==> config.mk <==
export PLATFORM = asap7
export DESIGN_NAME = alu_issue_controller
export DESIGN_NICKNAME = d
export VERILOG_FILES = /design/src/rtl/cpu_pkg.sv /design/src/rtl/reg_file_4x8.sv /design/src/rtl/alu_issue_controller.sv
export SDC_FILE = /design/constraint.sdc
export NUM_CORES = 1
export LEC_CHECK = 0
export BUFFER_PORTS_ARGS = -buffer_cell BUFx2_ASAP7_75t_R
export CORE_MARGIN = 2.5
export CORE_UTILIZATION = 63
export CORNER = TC
export CTS_CLUSTER_SIZE = 20
export DETAILED_ROUTE_END_ITERATION = 8
export PLACE_DENSITY_LB_ADDON = 0.08
export SLEW_MARGIN = 20
export SYNTH_ARGS = -nofsm -noshare
export SYNTH_HDL_FRONTEND = slang
export SYNTH_HIERARCHICAL = 1
export SYNTH_MINIMUM_KEEP_SIZE = 0
export SYNTH_SLANG_ARGS = --single-unit
==> constraint.sdc <==
# times in ps, capacitances in fF
create_clock -name clk -period 593 [get_ports clk]
set_input_delay 118.6 -clock clk [delete_from_list [all_inputs] [get_ports clk]]
set_output_delay 118.6 -clock clk [all_outputs]
set_load 2 [all_outputs]
==> src/rtl/cpu_pkg.sv <==
// rtl/cpu_pkg.sv - shared types and constants for the 8-bit CPU issue stage
//
// Purpose: FSM state encoding, opcode/register widths, the HALT opcode,
// the reset PC and instruction field extraction helpers.
// Ports: none (package).
package cpu_pkg;

  localparam int          NUM_REGS     = 4;
  localparam int          REG_IDX_W    = 2;
  localparam int          OPC_W        = 5;
  localparam logic [4:0]  HALT_OPCODE  = 5'b11111;
  localparam logic [7:0]  PC_RESET_VAL = 8'h00;

  // byte0 = {opcode[4:0], rd[1:0], imm}; byte1 = imm ? immediate : {rs[1:0], 6'bx}
  localparam int OPC_MSB = 7;
  localparam int OPC_LSB = 3;
  localparam int RD_MSB  = 2;
  localparam int RD_LSB  = 1;
  localparam int IMM_BIT = 0;
  localparam int RS_MSB  = 7;
  localparam int RS_LSB  = 6;

  typedef enum logic [2:0] {
    S_IDLE = 3'd0,
    S_F0   = 3'd1,
    S_F1   = 3'd2,
    S_EX   = 3'd3,
    S_WB   = 3'd4,
    S_HALT = 3'd5
  } state_e;

  function automatic logic [OPC_W-1:0] opcode_of(input logic [7:0] b0);
    return b0[OPC_MSB:OPC_LSB];
  endfunction

  function automatic logic [REG_IDX_W-1:0] rd_of(input logic [7:0] b0);
    return b0[RD_MSB:RD_LSB];
  endfunction

  function automatic logic imm_of(input logic [7:0] b0);
    return b0[IMM_BIT];
  endfunction

  function automatic logic [REG_IDX_W-1:0] rs_of(input logic [7:0] b1);
    return b1[RS_MSB:RS_LSB];
  endfunction

endpackage

==> src/rtl/reg_file_4x8.sv <==
// rtl/reg_file_4x8.sv - 4x8 general register file, 2 async read ports, 1 sync write port
//
// Purpose: operand storage for the issue controller.
// Ports:
//   clk, rst_n        clock, asynchronous active-low clear of all registers
//   raddr_a/rdata_a   combinational read port A
//   raddr_b/rdata_b   combinational read port B
//   we/waddr/wdata    synchronous write port
module reg_file_4x8
  import cpu_pkg::*;
#(
  parameter int NREGS = NUM_REGS
) (
  input  logic                 clk,
  input  logic                 rst_n,
  input  logic [REG_IDX_W-1:0] raddr_a,
  output logic [7:0]           rdata_a,
  input  logic [REG_IDX_W-1:0] raddr_b,
  output logic [7:0]           rdata_b,
  input  logic                 we,
  input  logic [REG_IDX_W-1:0] waddr,
  input  logic [7:0]           wdata
);

  logic [7:0] regs_q [NREGS];
  logic [7:0] regs_d [NREGS];

  // Reads see the stored value, so a same-cycle write is not forwarded.
  assign rdata_a = regs_q[raddr_a];
  assign rdata_b = regs_q[raddr_b];

  always_comb begin
    regs_d = regs_q;
    if (we) begin
      regs_d[waddr] = wdata;
    end
  end

  always_ff @(posedge clk or negedge rst_n) begin
    if (!rst_n) begin
      for (int i = 0; i < NREGS; i++) begin
        regs_q[i] <= 8'h00;
      end
    end else begin
      regs_q <= regs_d;
    end
  end

endmodule

==> src/rtl/alu_issue_controller.sv <==
// rtl/alu_issue_controller.sv - fetch/issue/writeback sequencer in front of the 8-bit ALU
//
// Purpose: fetches 2-byte instructions over a req/ack memory port, issues
// them to a free-running ALU for one cycle and writes the result and flags back.
// Ports:
//   clk, rst_n, start                 clock, async active-low reset, run pulse
//   mem_req/mem_addr/mem_ack/mem_rdata program memory handshake
//   alu_select/alu_a/alu_b/alu_op_enable ALU drive (registered)
//   alu_out/alu_flag_zero/alu_flag_carry ALU result, valid the cycle after enable
//   pc, flag_z, flag_c, halted, busy   status
module alu_issue_controller
  import cpu_pkg::*;
#(
  parameter int         NREGS    = NUM_REGS,
  parameter logic [4:0] HALT_OP  = HALT_OPCODE,
  parameter logic [7:0] PC_RESET = PC_RESET_VAL
) (
  input  logic       clk,
  input  logic       rst_n,
  input  logic       start,
  output logic       mem_req,
  output logic [7:0] mem_addr,
  input  logic       mem_ack,
  input  logic [7:0] mem_rdata,
  output logic [4:0] alu_select,
  output logic [7:0] alu_a,
  output logic [7:0] alu_b,
  output logic       alu_op_enable,
  input  logic [7:0] alu_out,
  input  logic       alu_flag_zero,
  input  logic       alu_flag_carry,
  output logic [7:0] pc,
  output logic       flag_z,
  output logic       flag_c,
  output logic       halted,
  output logic       busy
);

  state_e     state_q, state_d;
  logic [7:0] pc_q, pc_d;
  logic [7:0] byte0_q, byte0_d;
  logic       flag_z_q, flag_z_d;
  logic       flag_c_q, flag_c_d;
  logic       mem_req_q, mem_req_d;
  logic       alu_op_enable_q, alu_op_enable_d;
  logic [4:0] alu_select_q, alu_select_d;
  logic [7:0] alu_a_q, alu_a_d;
  logic [7:0] alu_b_q, alu_b_d;

  logic [7:0] rf_rdata_a;
  logic [7:0] rf_rdata_b;
  logic       rf_we;

  // Port A reads rd from the latched byte0; port B reads rs straight off the
  // arriving byte1 so operands can be registered on the F1 ack edge.
  reg_file_4x8 #(
    .NREGS (NREGS)
  ) u_reg_file (
    .clk     (clk),
    .rst_n   (rst_n),
    .raddr_a (rd_of(byte0_q)),
    .rdata_a (rf_rdata_a),
    .raddr_b (rs_of(mem_rdata)),
    .rdata_b (rf_rdata_b),
    .we      (rf_we),
    .waddr   (rd_of(byte0_q)),
    .wdata   (alu_out)
  );

  assign rf_we = (state_q == S_WB);

  always_comb begin
    state_d         = state_q;
    pc_d            = pc_q;
    byte0_d         = byte0_q;
    flag_z_d        = flag_z_q;
    flag_c_d        = flag_c_q;
    alu_op_enable_d = 1'b0;
    alu_select_d    = alu_select_q;
    alu_a_d         = alu_a_q;
    alu_b_d         = alu_b_q;

    case (state_q)
      S_IDLE: begin
        if (start) state_d = S_F0;
      end
      S_F0: begin
        if (mem_ack) begin
          byte0_d = mem_rdata;
          pc_d    = pc_q + 8'd1;
          state_d = (opcode_of(mem_rdata) == HALT_OP) ? S_HALT : S_F1;
        end
      end
      S_F1: begin
        if (mem_ack) begin
          // byte1 is consumed here directly into the operand B register.
          pc_d            = pc_q + 8'd1;
          state_d         = S_EX;
          alu_op_enable_d = 1'b1;
          alu_select_d    = opcode_of(byte0_q);
          alu_a_d         = rf_rdata_a;
          alu_b_d         = imm_of(byte0_q) ? mem_rdata : rf_rdata_b;
        end
      end
      S_EX: begin
        state_d = S_WB;
      end
      S_WB: begin
        flag_z_d = alu_flag_zero;
        flag_c_d = alu_flag_carry;
        state_d  = S_F0;
      end
      S_HALT: begin
        state_d = S_HALT;
      end
      default: begin
        state_d = S_IDLE;
      end
    endcase

    mem_req_d = (state_d == S_F0) || (state_d == S_F1);
  end

  always_ff @(posedge clk or negedge rst_n) begin
    if (!rst_n) begin
      state_q         <= S_IDLE;
      pc_q            <= PC_RESET;
      byte0_q         <= 8'h00;
      flag_z_q        <= 1'b0;
      flag_c_q        <= 1'b0;
      mem_req_q       <= 1'b0;
      alu_op_enable_q <= 1'b0;
      alu_select_q    <= 5'd0;
      alu_a_q         <= 8'h00;
      alu_b_q         <= 8'h00;
    end else begin
      state_q         <= state_d;
      pc_q            <= pc_d;
      byte0_q         <= byte0_d;
      flag_z_q        <= flag_z_d;
      flag_c_q        <= flag_c_d;
      mem_req_q       <= mem_req_d;
      alu_op_enable_q <= alu_op_enable_d;
      alu_select_q    <= alu_select_d;
      alu_a_q         <= alu_a_d;
      alu_b_q         <= alu_b_d;
    end
  end

  assign mem_req       = mem_req_q;
  assign mem_addr      = pc_q;
  assign pc            = pc_q;
  assign alu_op_enable = alu_op_enable_q;
  assign alu_select    = alu_select_q;
  assign alu_a         = alu_a_q;
  assign alu_b         = alu_b_q;
  assign flag_z        = flag_z_q;
  assign flag_c        = flag_c_q;
  assign halted        = (state_q == S_HALT);
  assign busy          = (state_q != S_IDLE) && (state_q != S_HALT);

endmodule

==> impl_metrics.json, run 1 <==
{
  "core_um2": 92.36,
  "clkTransAtPathRegs_ps": 38,
  "rsz0062_at_grt": "false",
  "final_cells": 648,
  "grt_pass1_vias": 3780,
  "syn2layout_area_growth_pct": 14.24,
  "setup_viol": 0,
  "grt_overflow": 0,
  "syn_inst": 456,
  "r2r-end": "u_reg_file/regs_q[17]$_DFFE_PN0P_",
  "max-slew-margin-rel_pct": 43.33,
  "post-route-period-util_pct": 63.79,
  "drt_pre_antenna_iters": 4,
  "cts_tree": "done",
  "grt_pass1_wl_um": 1919,
  "synth_largest_area_cell": "DFFASRHQNx1",
  "drt-m2-wl_um": 452,
  "cts_buffers": 9,
  "cts_root_buf": "BUFx2",
  "hold_buffers": 0,
  "worst_ep_arrival_time_ps": 437,
  "cap_viol_max_count": 0,
  "rr_worst_depth": 5,
  "track_usage_pct": 6.543,
  "drive_gt1_share_pct": 26.47,
  "pwr_density_cell_nw_per_um2": 11080,
  "seq_area_frac_synth_pct": 47.23,
  "critPathMaxFanout": 16,
  "postCtsSetupBuffers": 0,
  "async_reset_ff_share_pct": 100.0,
  "r2r_slack_ps": 215,
  "finalMaxSlewViolations": 0,
  "antenna_left": 0,
  "worstHoldPathType": "reg -> reg",
  "initial_core_util_pct": 66.05,
  "synth.distinct_cells": 31,
  "htree_num_levels": 3,
  "synth_flop_cell": "DFFASRHQNx1",
  "start_kind": "flip-flop",
  "vias": 4275,
  "antenna_cells": 0,
  "cts.path.max_buffers": 2,
  "netSwitchingFraction_pct": 38.75,
  "syn_area_per_cell_um2": 0.1338,
  "place_congestion": 0.5380,
  "drc": 0,
  "hpwl_um": 931.8,
  "syn_area_um2": 61.00,
  "max_freq_mhz": 2644,
  "hold_path_depth": 1,
  "yosysMostFrequentCell": "INVx1",
  "worst_pin_slew_ps": 181.3,
  "end_kind": "flip-flop",
  "seqPwrFrac_pct": 40.4,
  "reg2reg_from": "state_q[2]$_DFF_PN0_",
  "comb_power_share_pct": 47.2,
  "p_total_uw": 771.9,
  "crit_type": "reg -> reg",
  "worstSkewPairLatency_ps": 65,
  "cts_resized": 0,
  "ys_top_cells_by_area": "DFFASRHQNx1, AO21x1, INVx1",
  "worstPathRequired_ps": 652,
  "die_x_um": 14.84,
  "io_pins": 65,
  "hold_end": "alu_b[1]$_DFFE_PN0P_",
  "seq_area_um2": 28.81,
  "placed_cells": 632,
  "multi_input_area_um2": 25.14,
  "hold_violations": 0,
  "pwr-share-clk_pct": 12.4,
  "finClkSkew_ps": 6.620,
  "ys_ff_latch": 76,
  "vias_per_cell": 6.597,
  "leakage_uw": 0.04547,
  "synth.top_cell.area_share_pct": 47.23,
  "setup_tns_ps": 0,
  "period_minus_slack_ps": 378.3,
  "postPlaceCellArea_um2": 68.03,
  "postLayoutCellArea_um2": 69.69,
  "cts_num_sinks": 76,
  "row_count": 35,
  "yosys-top-cells-count": "INVx1, DFFASRHQNx1, AO21x1",
  "ir_drop_uv": 3405,
  "dr_wl_m4_um": 136,
  "hp-start": "alu_b[1]$_DFFE_PN0P_",
  "power_switching_uw": 299.1,
  "outcome": "completed",
  "initialDrtViolationCount": 111,
  "fillers": 491,
  "wl_per_cell_um": 1.860,
  "internal_power_uw": 472.7,
  "portBuffers": 64,
  "synth_warnings": 33,
  "grt_max_degree": 40,
  "route.m3.wl_um": 579,
  "die_area_um2": 220.2,
  "final_nets": 595,
  "die_y_um": 14.84,
  "wirelength_um": 1205,
  "post-route-util_pct": 75.45
}
==> power groups by stage <==
stage          sequential, µW  clock, µW  combinational [µW]
6_report                  312       95.5                 365
5_1_grt                   317        101                 386
4_1_cts                   312       95.5                 368
3_5_place_dp              317          0                 366
3_3_place_gp              315          0                 361
2_1_floorplan             297          0                 325
==> how the worst max path moves through the flow <==
stage,start,cells past startpoint,end
3_3_place_gp,mem_ack,6,alu_b[0]$_DFFE_PN0P_
5_1_grt,state_q[2]$_DFF_PN0_,5,u_reg_file/regs_q[6]$_DFFE_PN0P_
3_5_place_dp,mem_ack,6,alu_b[7]$_DFFE_PN0P_
2_1_floorplan,mem_rdata[6],7,alu_b[0]$_DFFE_PN0P_
4_1_cts,state_q[2]$_DFF_PN0_,4,u_reg_file/regs_q[6]$_DFFE_PN0P_
6_report,state_q[2]$_DFF_PN0_,5,u_reg_file/regs_q[17]$_DFFE_PN0P_
==> layout by cell type, fill, tap and decap left out, drive strengths merged <==
cell and instances:
OR3 12, AND3 6, AOI21 9, XNOR2 8, AO22 1, AO32 1
DFFASRHQN 76, OA21 22, AND5 1, AND2 10, AO21 68, OAI21 2
AND4 9, TIEHI 76, BUF 81, INV 88, OA211 26, XOR2 1
NAND2 32, NOR2 36, OR4 13
==> cell families (layout without fill, tap and decap cells) <==
group	after synthesis	after routing	synth area share, %
AO/OA/AOI/OAI	129	129	20.96
XOR/XNOR	9	9	2.462
buffers and inverters	121	169	11.42
flip-flops	76	76	47.23
other	2	76	0.1434
AND/OR/NAND/NOR	119	119	17.78
==> critical path, cell delays in order (launching register included) <==
cell and delay (ps):
DFFASRHQNx1 93, INVx1 36, AND3x1 83, INVx1 62
OR3x1 62, AO21x1 30
==> per-layer routing <==
layer	share of wire (%)	up-vias	GRT usage, %
M1	-	1623	-
M2	38	2282	15.59
M3	48	329	12.42
M4	11	41	1.923
M5	3.0	0	1.975
M6	0	0	0
M7	0	-	0
==> metrics by stage <==
stage	worst slack, ps	hold slack, ps
after floorplan	297.9	56.03
after detailed placement	208.5	58.71
after global routing	197.5	57.91
after global placement	216.3	58.10
after CTS	214.9	56.18
final	214.7	55.58
==> area by class of cell <==
cell class                 count  area share (%)
tie                           76           4.770
sequential                    76           41.34
tap                           70           2.929
clock inverter                 2          0.2092
clock buffer                  14           2.176
timing repair buffer          67           7.071
inverter                      86           5.439
multi-input combinational    257           36.07
==> state kept, by name, indices dropped and copies added, names as in the netlist <==
| signal | cells |
|---|---|
| mem_req | 1 |
| u_reg_file/regs_q | 32 |
| state_q | 3 |
| alu_a | 8 |
| flag_z | 1 |
| alu_b | 8 |
| mem_addr | 8 |
| alu_op_enable | 1 |
| alu_select | 5 |
| flag_c | 1 |
| byte0_q | 8 |
Power figures use the tool's default switching activity.
==> inputs of run 2 (changes only) <==
CORE_UTILIZATION = 53   (was 63)
clock period = 320 ps   (was 593 ps; I/O delays follow)
==> run 2 against run 1 <==
First-iteration DRC count up 7.2%. Worst setup slack lost 200 ps. Combinational power rose by 91%. Critical endpoint is now busy.
==> impl_metrics.json, run 2 (synthesized netlist as in run 1, its figures left out) <==
{
  "post-route-period-util_pct": 96.22,
  "reg2reg_from": "state_q[0]$_DFF_PN0_",
  "setup_tns_ps": 0,
  "initialDrtViolationCount": 119,
  "die_x_um": 15.73,
  "track_usage_pct": 6.064,
  "critical_path.top_delay_family": "flip-flops",
  "htree_num_levels": 3,
  "rr_worst_depth": 5,
  "grt_pass1_vias": 3846,
  "grt_overflow": 0,
  "layout_common_cells": "INVx1, DFFASRHQNx1, TIEHIx1",
  "drt_pre_antenna_iters": 4,
  "cts_buffers": 9,
  "leakage_uw": 0.04730,
  "ir_drop_uv": 10480,
  "portBuffers": 64,
  "pre_cts_ws_ps": 28.74,
  "vias": 4226,
  "place_congestion": 0.5291,
  "worstSkewPairLatency_ps": 63,
  "end_kind": "output port",
  "crit_chain": "XNOR2x2, NAND2x1, BUFx2",
  "max_freq_mhz": 3248,
  "max_stage_delay_ps": 98,
  "hold_buffers": 0,
  "final_nets": 604,
  "wl_per_cell_um": 1.864,
  "worstHoldPathType": "in -> async",
  "r2r-end": "mem_addr[1]$_DFFE_PN0P_",
  "hold_violations": 0,
  "postCtsSetupBuffers": 0,
  "die_area_um2": 247.4,
  "hpwl_um": 932.4,
  "crit_type": "reg -> out",
  "outcome": "completed",
  "vias_per_cell": 6.393,
  "worst_ep_arrival_time_ps": 244,
  "comb_power_share_pct": 48.2,
  "critPathMaxFanout": 10,
  "p_total_uw": 1449,
  "drive_gt1_share_pct": 27.35,
  "final_common_cell": "INVx1",
  "cts_num_sinks": 76,
  "core_um2": 109.1,
  "initial_core_util_pct": 55.89,
  "wirelength_um": 1232,
  "cts_root_buf": "BUFx4",
  "cts.path.max_buffers": 2,
  "cap_viol_max_count": 0,
  "row_count": 38,
  "grt_pass1_wl_um": 1961,
  "period_minus_slack_ps": 307.9,
  "antenna_left": 0,
  "pwr-share-clk_pct": 12.4,
  "worst_pin_slew_ps": 183.5,
  "seqPwrFrac_pct": 39.5,
  "die_y_um": 15.73,
  "largest_reg_flops": 32,
  "setup_slack_ps": 12.11,
  "power_switching_uw": 552.1,
  "top_register": "u_reg_file/regs_q",
  "grt_max_degree": 77,
  "rsz0062_at_grt": "false",
  "pwr_density_cell_nw_per_um2": 20430,
  "internal_power_uw": 896.7,
  "path_buf_inv": 1,
  "antenna_cells": 0,
  "cts_tree": "done",
  "io_pins": 65,
  "clkTransAtPathRegs_ps": 23,
  "max-slew-margin-rel_pct": 42.67,
  "start_kind": "flip-flop",
  "cp.depth": 3,
  "drc": 0,
  "netSwitchingFraction_pct": 38.10,
  "fillers": 614,
  "syn2layout_area_growth_pct": 16.23,
  "worstPathRequired_ps": 256,
  "finalMaxSlewViolations": 0,
  "crit_slowest_cell": "DFFASRHQNx1",
  "finClkSkew_ps": 4.486,
  "cts_resized": 0,
  "setup_viol": 0,
  "r2r_slack_ps": 23
}
[run 2: cell types whose count changed in the layout (fill, tap and decap cells not counted), sizes merged]
| cell | change |
|---|---|
| BUF | +8 |
| INV | -1 |
[run 2: how the worst max path moves through the flow]
stage | start | endpoint | slack [ps]
after detailed placement | state_q[0]$_DFF_PN0_ | mem_addr[1]$_DFFE_PN0P_ | 29
after floorplan | state_q[2]$_DFF_PN0_ | u_reg_file/regs_q[10]$_DFFE_PN0P_ | 40
final | state_q[0]$_DFF_PN0_ | busy | 12
after CTS | state_q[0]$_DFF_PN0_ | busy | 10
after global placement | mem_rdata[7] | alu_b[4]$_DFFE_PN0P_ | 34
after global routing | state_q[0]$_DFF_PN0_ | busy | 1
[run 2: power groups by stage]
stage	registers (µW)	clock network, µW	logic (µW)
global placement	578	0	693
floorplan	550	0	602
CTS	572	181	703
finish	572	179	698
detailed placement	581	0	701
global route	581	190	740
[run 2: layer usage]
layer	routed length (µm)	track usage, %
M7	0	0
M6	0	0
M5	48	1.854
M4	116	2.599
M3	573	11.34
M2	494	13.93
[run 2: metrics by stage]
step,instance area [µm²],hold slack (ps),util (%),std cells
floorplan,64.24,42.84,-,530
global placement,69.28,58.79,63.48,647
detailed placement,69.28,58.65,63.48,647
CTS,70.90,17.78,64.96,661
global route,70.90,14.82,64.96,661
finish,70.90,14.42,64.96,661
[run 2: layout make-up]
| cell class | count | area, µm² | area share (%) |
|---|---|---|---|
| tap | 76 | 2.216 | 3.126 |
| sequential | 76 | 28.81 | 40.63 |
| clock buffer | 13 | 1.545 | 2.180 |
| timing repair buffer | 76 | 6.007 | 8.472 |
| clock inverter | 1 | 0.07290 | 0.1028 |
| inverter | 86 | 3.791 | 5.346 |
| tie | 76 | 3.324 | 4.688 |
| multi-input combinational | 257 | 25.14 | 35.45 |
==> inputs of run 3 (changes only) <==
==> constraint.sdc (replaced) <==
# times in ps, capacitances in fF
create_clock -name clk -period 320 [get_ports clk]
set_input_delay 64 -clock clk [delete_from_list [all_inputs] [get_ports clk]]
set_output_delay 64 -clock clk [all_outputs]
set_load 10 [all_outputs]
==> run 3 against run 2 <==
Clock skew grew 0.97 ps. Via count is 1.8% higher. Final cell count up 0.45%. Wire length grew 0.97%. Hold slack improved by 0.87 ps. Critical path depth unchanged. Largest power group unchanged.
==> impl_metrics.json, run 3 (synthesized netlist as in run 1, its figures left out) <==
{
  "outcome": "completed",
  "final_common_cell": "INVx1",
  "cts.path.max_buffers": 2,
  "placed_cells": 647,
  "worst_pin_slew_ps": 162.7,
  "portBuffers": 64,
  "row_count": 38,
  "grt_overflow": 0,
  "crit_chain": "BUFx3, AND3x1, BUFx2",
  "io_pins": 65,
  "period_minus_slack_ps": 307.1,
  "cap_viol_max_count": 0,
  "initial_core_util_pct": 55.89,
  "cts_num_sinks": 76,
  "grt_pass1_vias": 3989,
  "whs_ps": 15.29,
  "critPathMaxFanout": 8,
  "worst_ep_arrival_time_ps": 243,
  "initialDrtViolationCount": 127,
  "largest_reg_flops": 32,
  "htree_num_levels": 3,
  "rsz0062_at_grt": "false",
  "cts_root_buf": "BUFx4",
  "hpwl_um": 951,
  "wirelength_um": 1244,
  "die_area_um2": 247.4,
  "max_freq_mhz": 3256,
  "final_cells": 664,
  "hold_path_depth": 2,
  "clkTransAtPathRegs_ps": 29,
  "hold_violations": 0,
  "worstHoldPathType": "in -> reg",
  "pwr_density_cell_nw_per_um2": 23450,
  "r2r-end": "u_reg_file/regs_q[20]$_DFFE_PN0P_",
  "r2r_slack_ps": 38,
  "layout_common_cells": "INVx1, DFFASRHQNx1, TIEHIx1",
  "max_stage_delay_ps": 77,
  "fillers": 628,
  "place_congestion": 0.5261,
  "vias_per_cell": 6.480,
  "start_kind": "flip-flop",
  "ir_drop_uv": 12390,
  "grt_max_degree": 77,
  "reg2reg_from": "state_q[2]$_DFF_PN0_",
  "hold_buffers": 0,
  "finalMaxSlewViolations": 0,
  "worstPathRequired_ps": 256,
  "cts_buffers": 9,
  "setup_viol": 0,
  "core_um2": 109.1,
  "crit_slowest_cell": "DFFASRHQNx1",
  "grt_pass1_wl_um": 2013,
  "drive_gt1_share_pct": 27.72,
  "hp-start": "alu_flag_carry",
  "setup_slack_ps": 12.89,
  "max-slew-margin-rel_pct": 49.15,
  "die_y_um": 15.73,
  "pre_cts_ws_ps": 30.71,
  "path_buf_inv": 2,
  "antenna_left": 0,
  "finClkSkew_ps": 5.453,
  "crit_type": "reg -> out",
  "cts_tree": "done",
  "end_kind": "output port",
  "top_register": "u_reg_file/regs_q",
  "post-route-util_pct": 65.92,
  "syn2layout_area_growth_pct": 17.95,
  "hold_end": "flag_c$_DFFE_PN0P_",
  "drc": 0,
  "leakage_uw": 0.04753,
  "critical_path.top_delay_family": "flip-flops",
  "setup_tns_ps": 0,
  "die_x_um": 15.73,
  "worstSkewPairLatency_ps": 66,
  "drt_pre_antenna_iters": 3,
  "final_nets": 605,
  "track_usage_pct": 6.146,
  "vias": 4303,
  "post-route-period-util_pct": 95.97,
  "antenna_cells": 0,
  "rr_worst_depth": 5,
  "wl_per_cell_um": 1.873
}
-- run 3: cell count changes in the layout (fill, tap and decap cells not counted), sizes merged --
cell,delta
BUF,-3
INV,+2
CKINVDC,+4
-- run 3: metal layers --
layer | up-vias | wire [µm] | track usage [%] | part of all wire [%]
M2 | 2366 | 480 | 13.98 | 39
M4 | 45 | 139 | 2.536 | 11
M5 | 0 | 42 | 1.596 | 3.4
M1 | 1641 | - | - | -
M7 | - | 0 | 0 | 0
M6 | 0 | 0 | 0 | 0
M3 | 251 | 582 | 11.90 | 47
-- run 3: report_power, final --
group / switching [µW] / internal (µW)
clock network: 121 / 67.1
logic: 577 / 355
registers: 108 / 459
total: 807 / 881
-- run 3: timing repair --
item	CTS	global route
endpoints found under the setup margin	2	1
resized for setup	0	1
setup buffers	1	0
-- run 3: worst max path at each step --
stage                               startpoint                                end  cells past startpoint  slack, ps
after floorplan           state_q[2]$_DFF_PN0_  u_reg_file/regs_q[10]$_DFFE_PN0P_                      8         40
after global placement            mem_rdata[7]               alu_b[4]$_DFFE_PN0P_                      8         36
after detailed placement  state_q[0]$_DFF_PN0_            mem_addr[1]$_DFFE_PN0P_                      5         31
after CTS                 state_q[2]$_DFF_PN0_                               busy                      4          7
after global routing      state_q[1]$_DFF_PN0_                             halted                      3          6
final                     state_q[1]$_DFF_PN0_                             halted                      3         13
-- run 3: area by class of cell --
cell class                 count  area, µm²  share of cell area [%]
sequential                    76      28.81                   40.04
clock buffer                   9     0.9185                   1.277
tie                           76      3.324                   4.620
multi-input combinational    257      25.14                   34.93
tap                           76      2.216                   3.080
clock inverter                 7      1.648                   2.290
timing repair buffer          77      6.109                   8.490
inverter                      86      3.791                   5.268
-- run 3: per-stage QoR --
stage	power [µW]	area [µm²]
2_1_floorplan	1380	64.24
3_3_place_gp	1499	69.28
3_5_place_dp	1511	69.28
4_1_cts	1696	71.94
5_1_grt	1753	71.95
6_report	1687	71.95
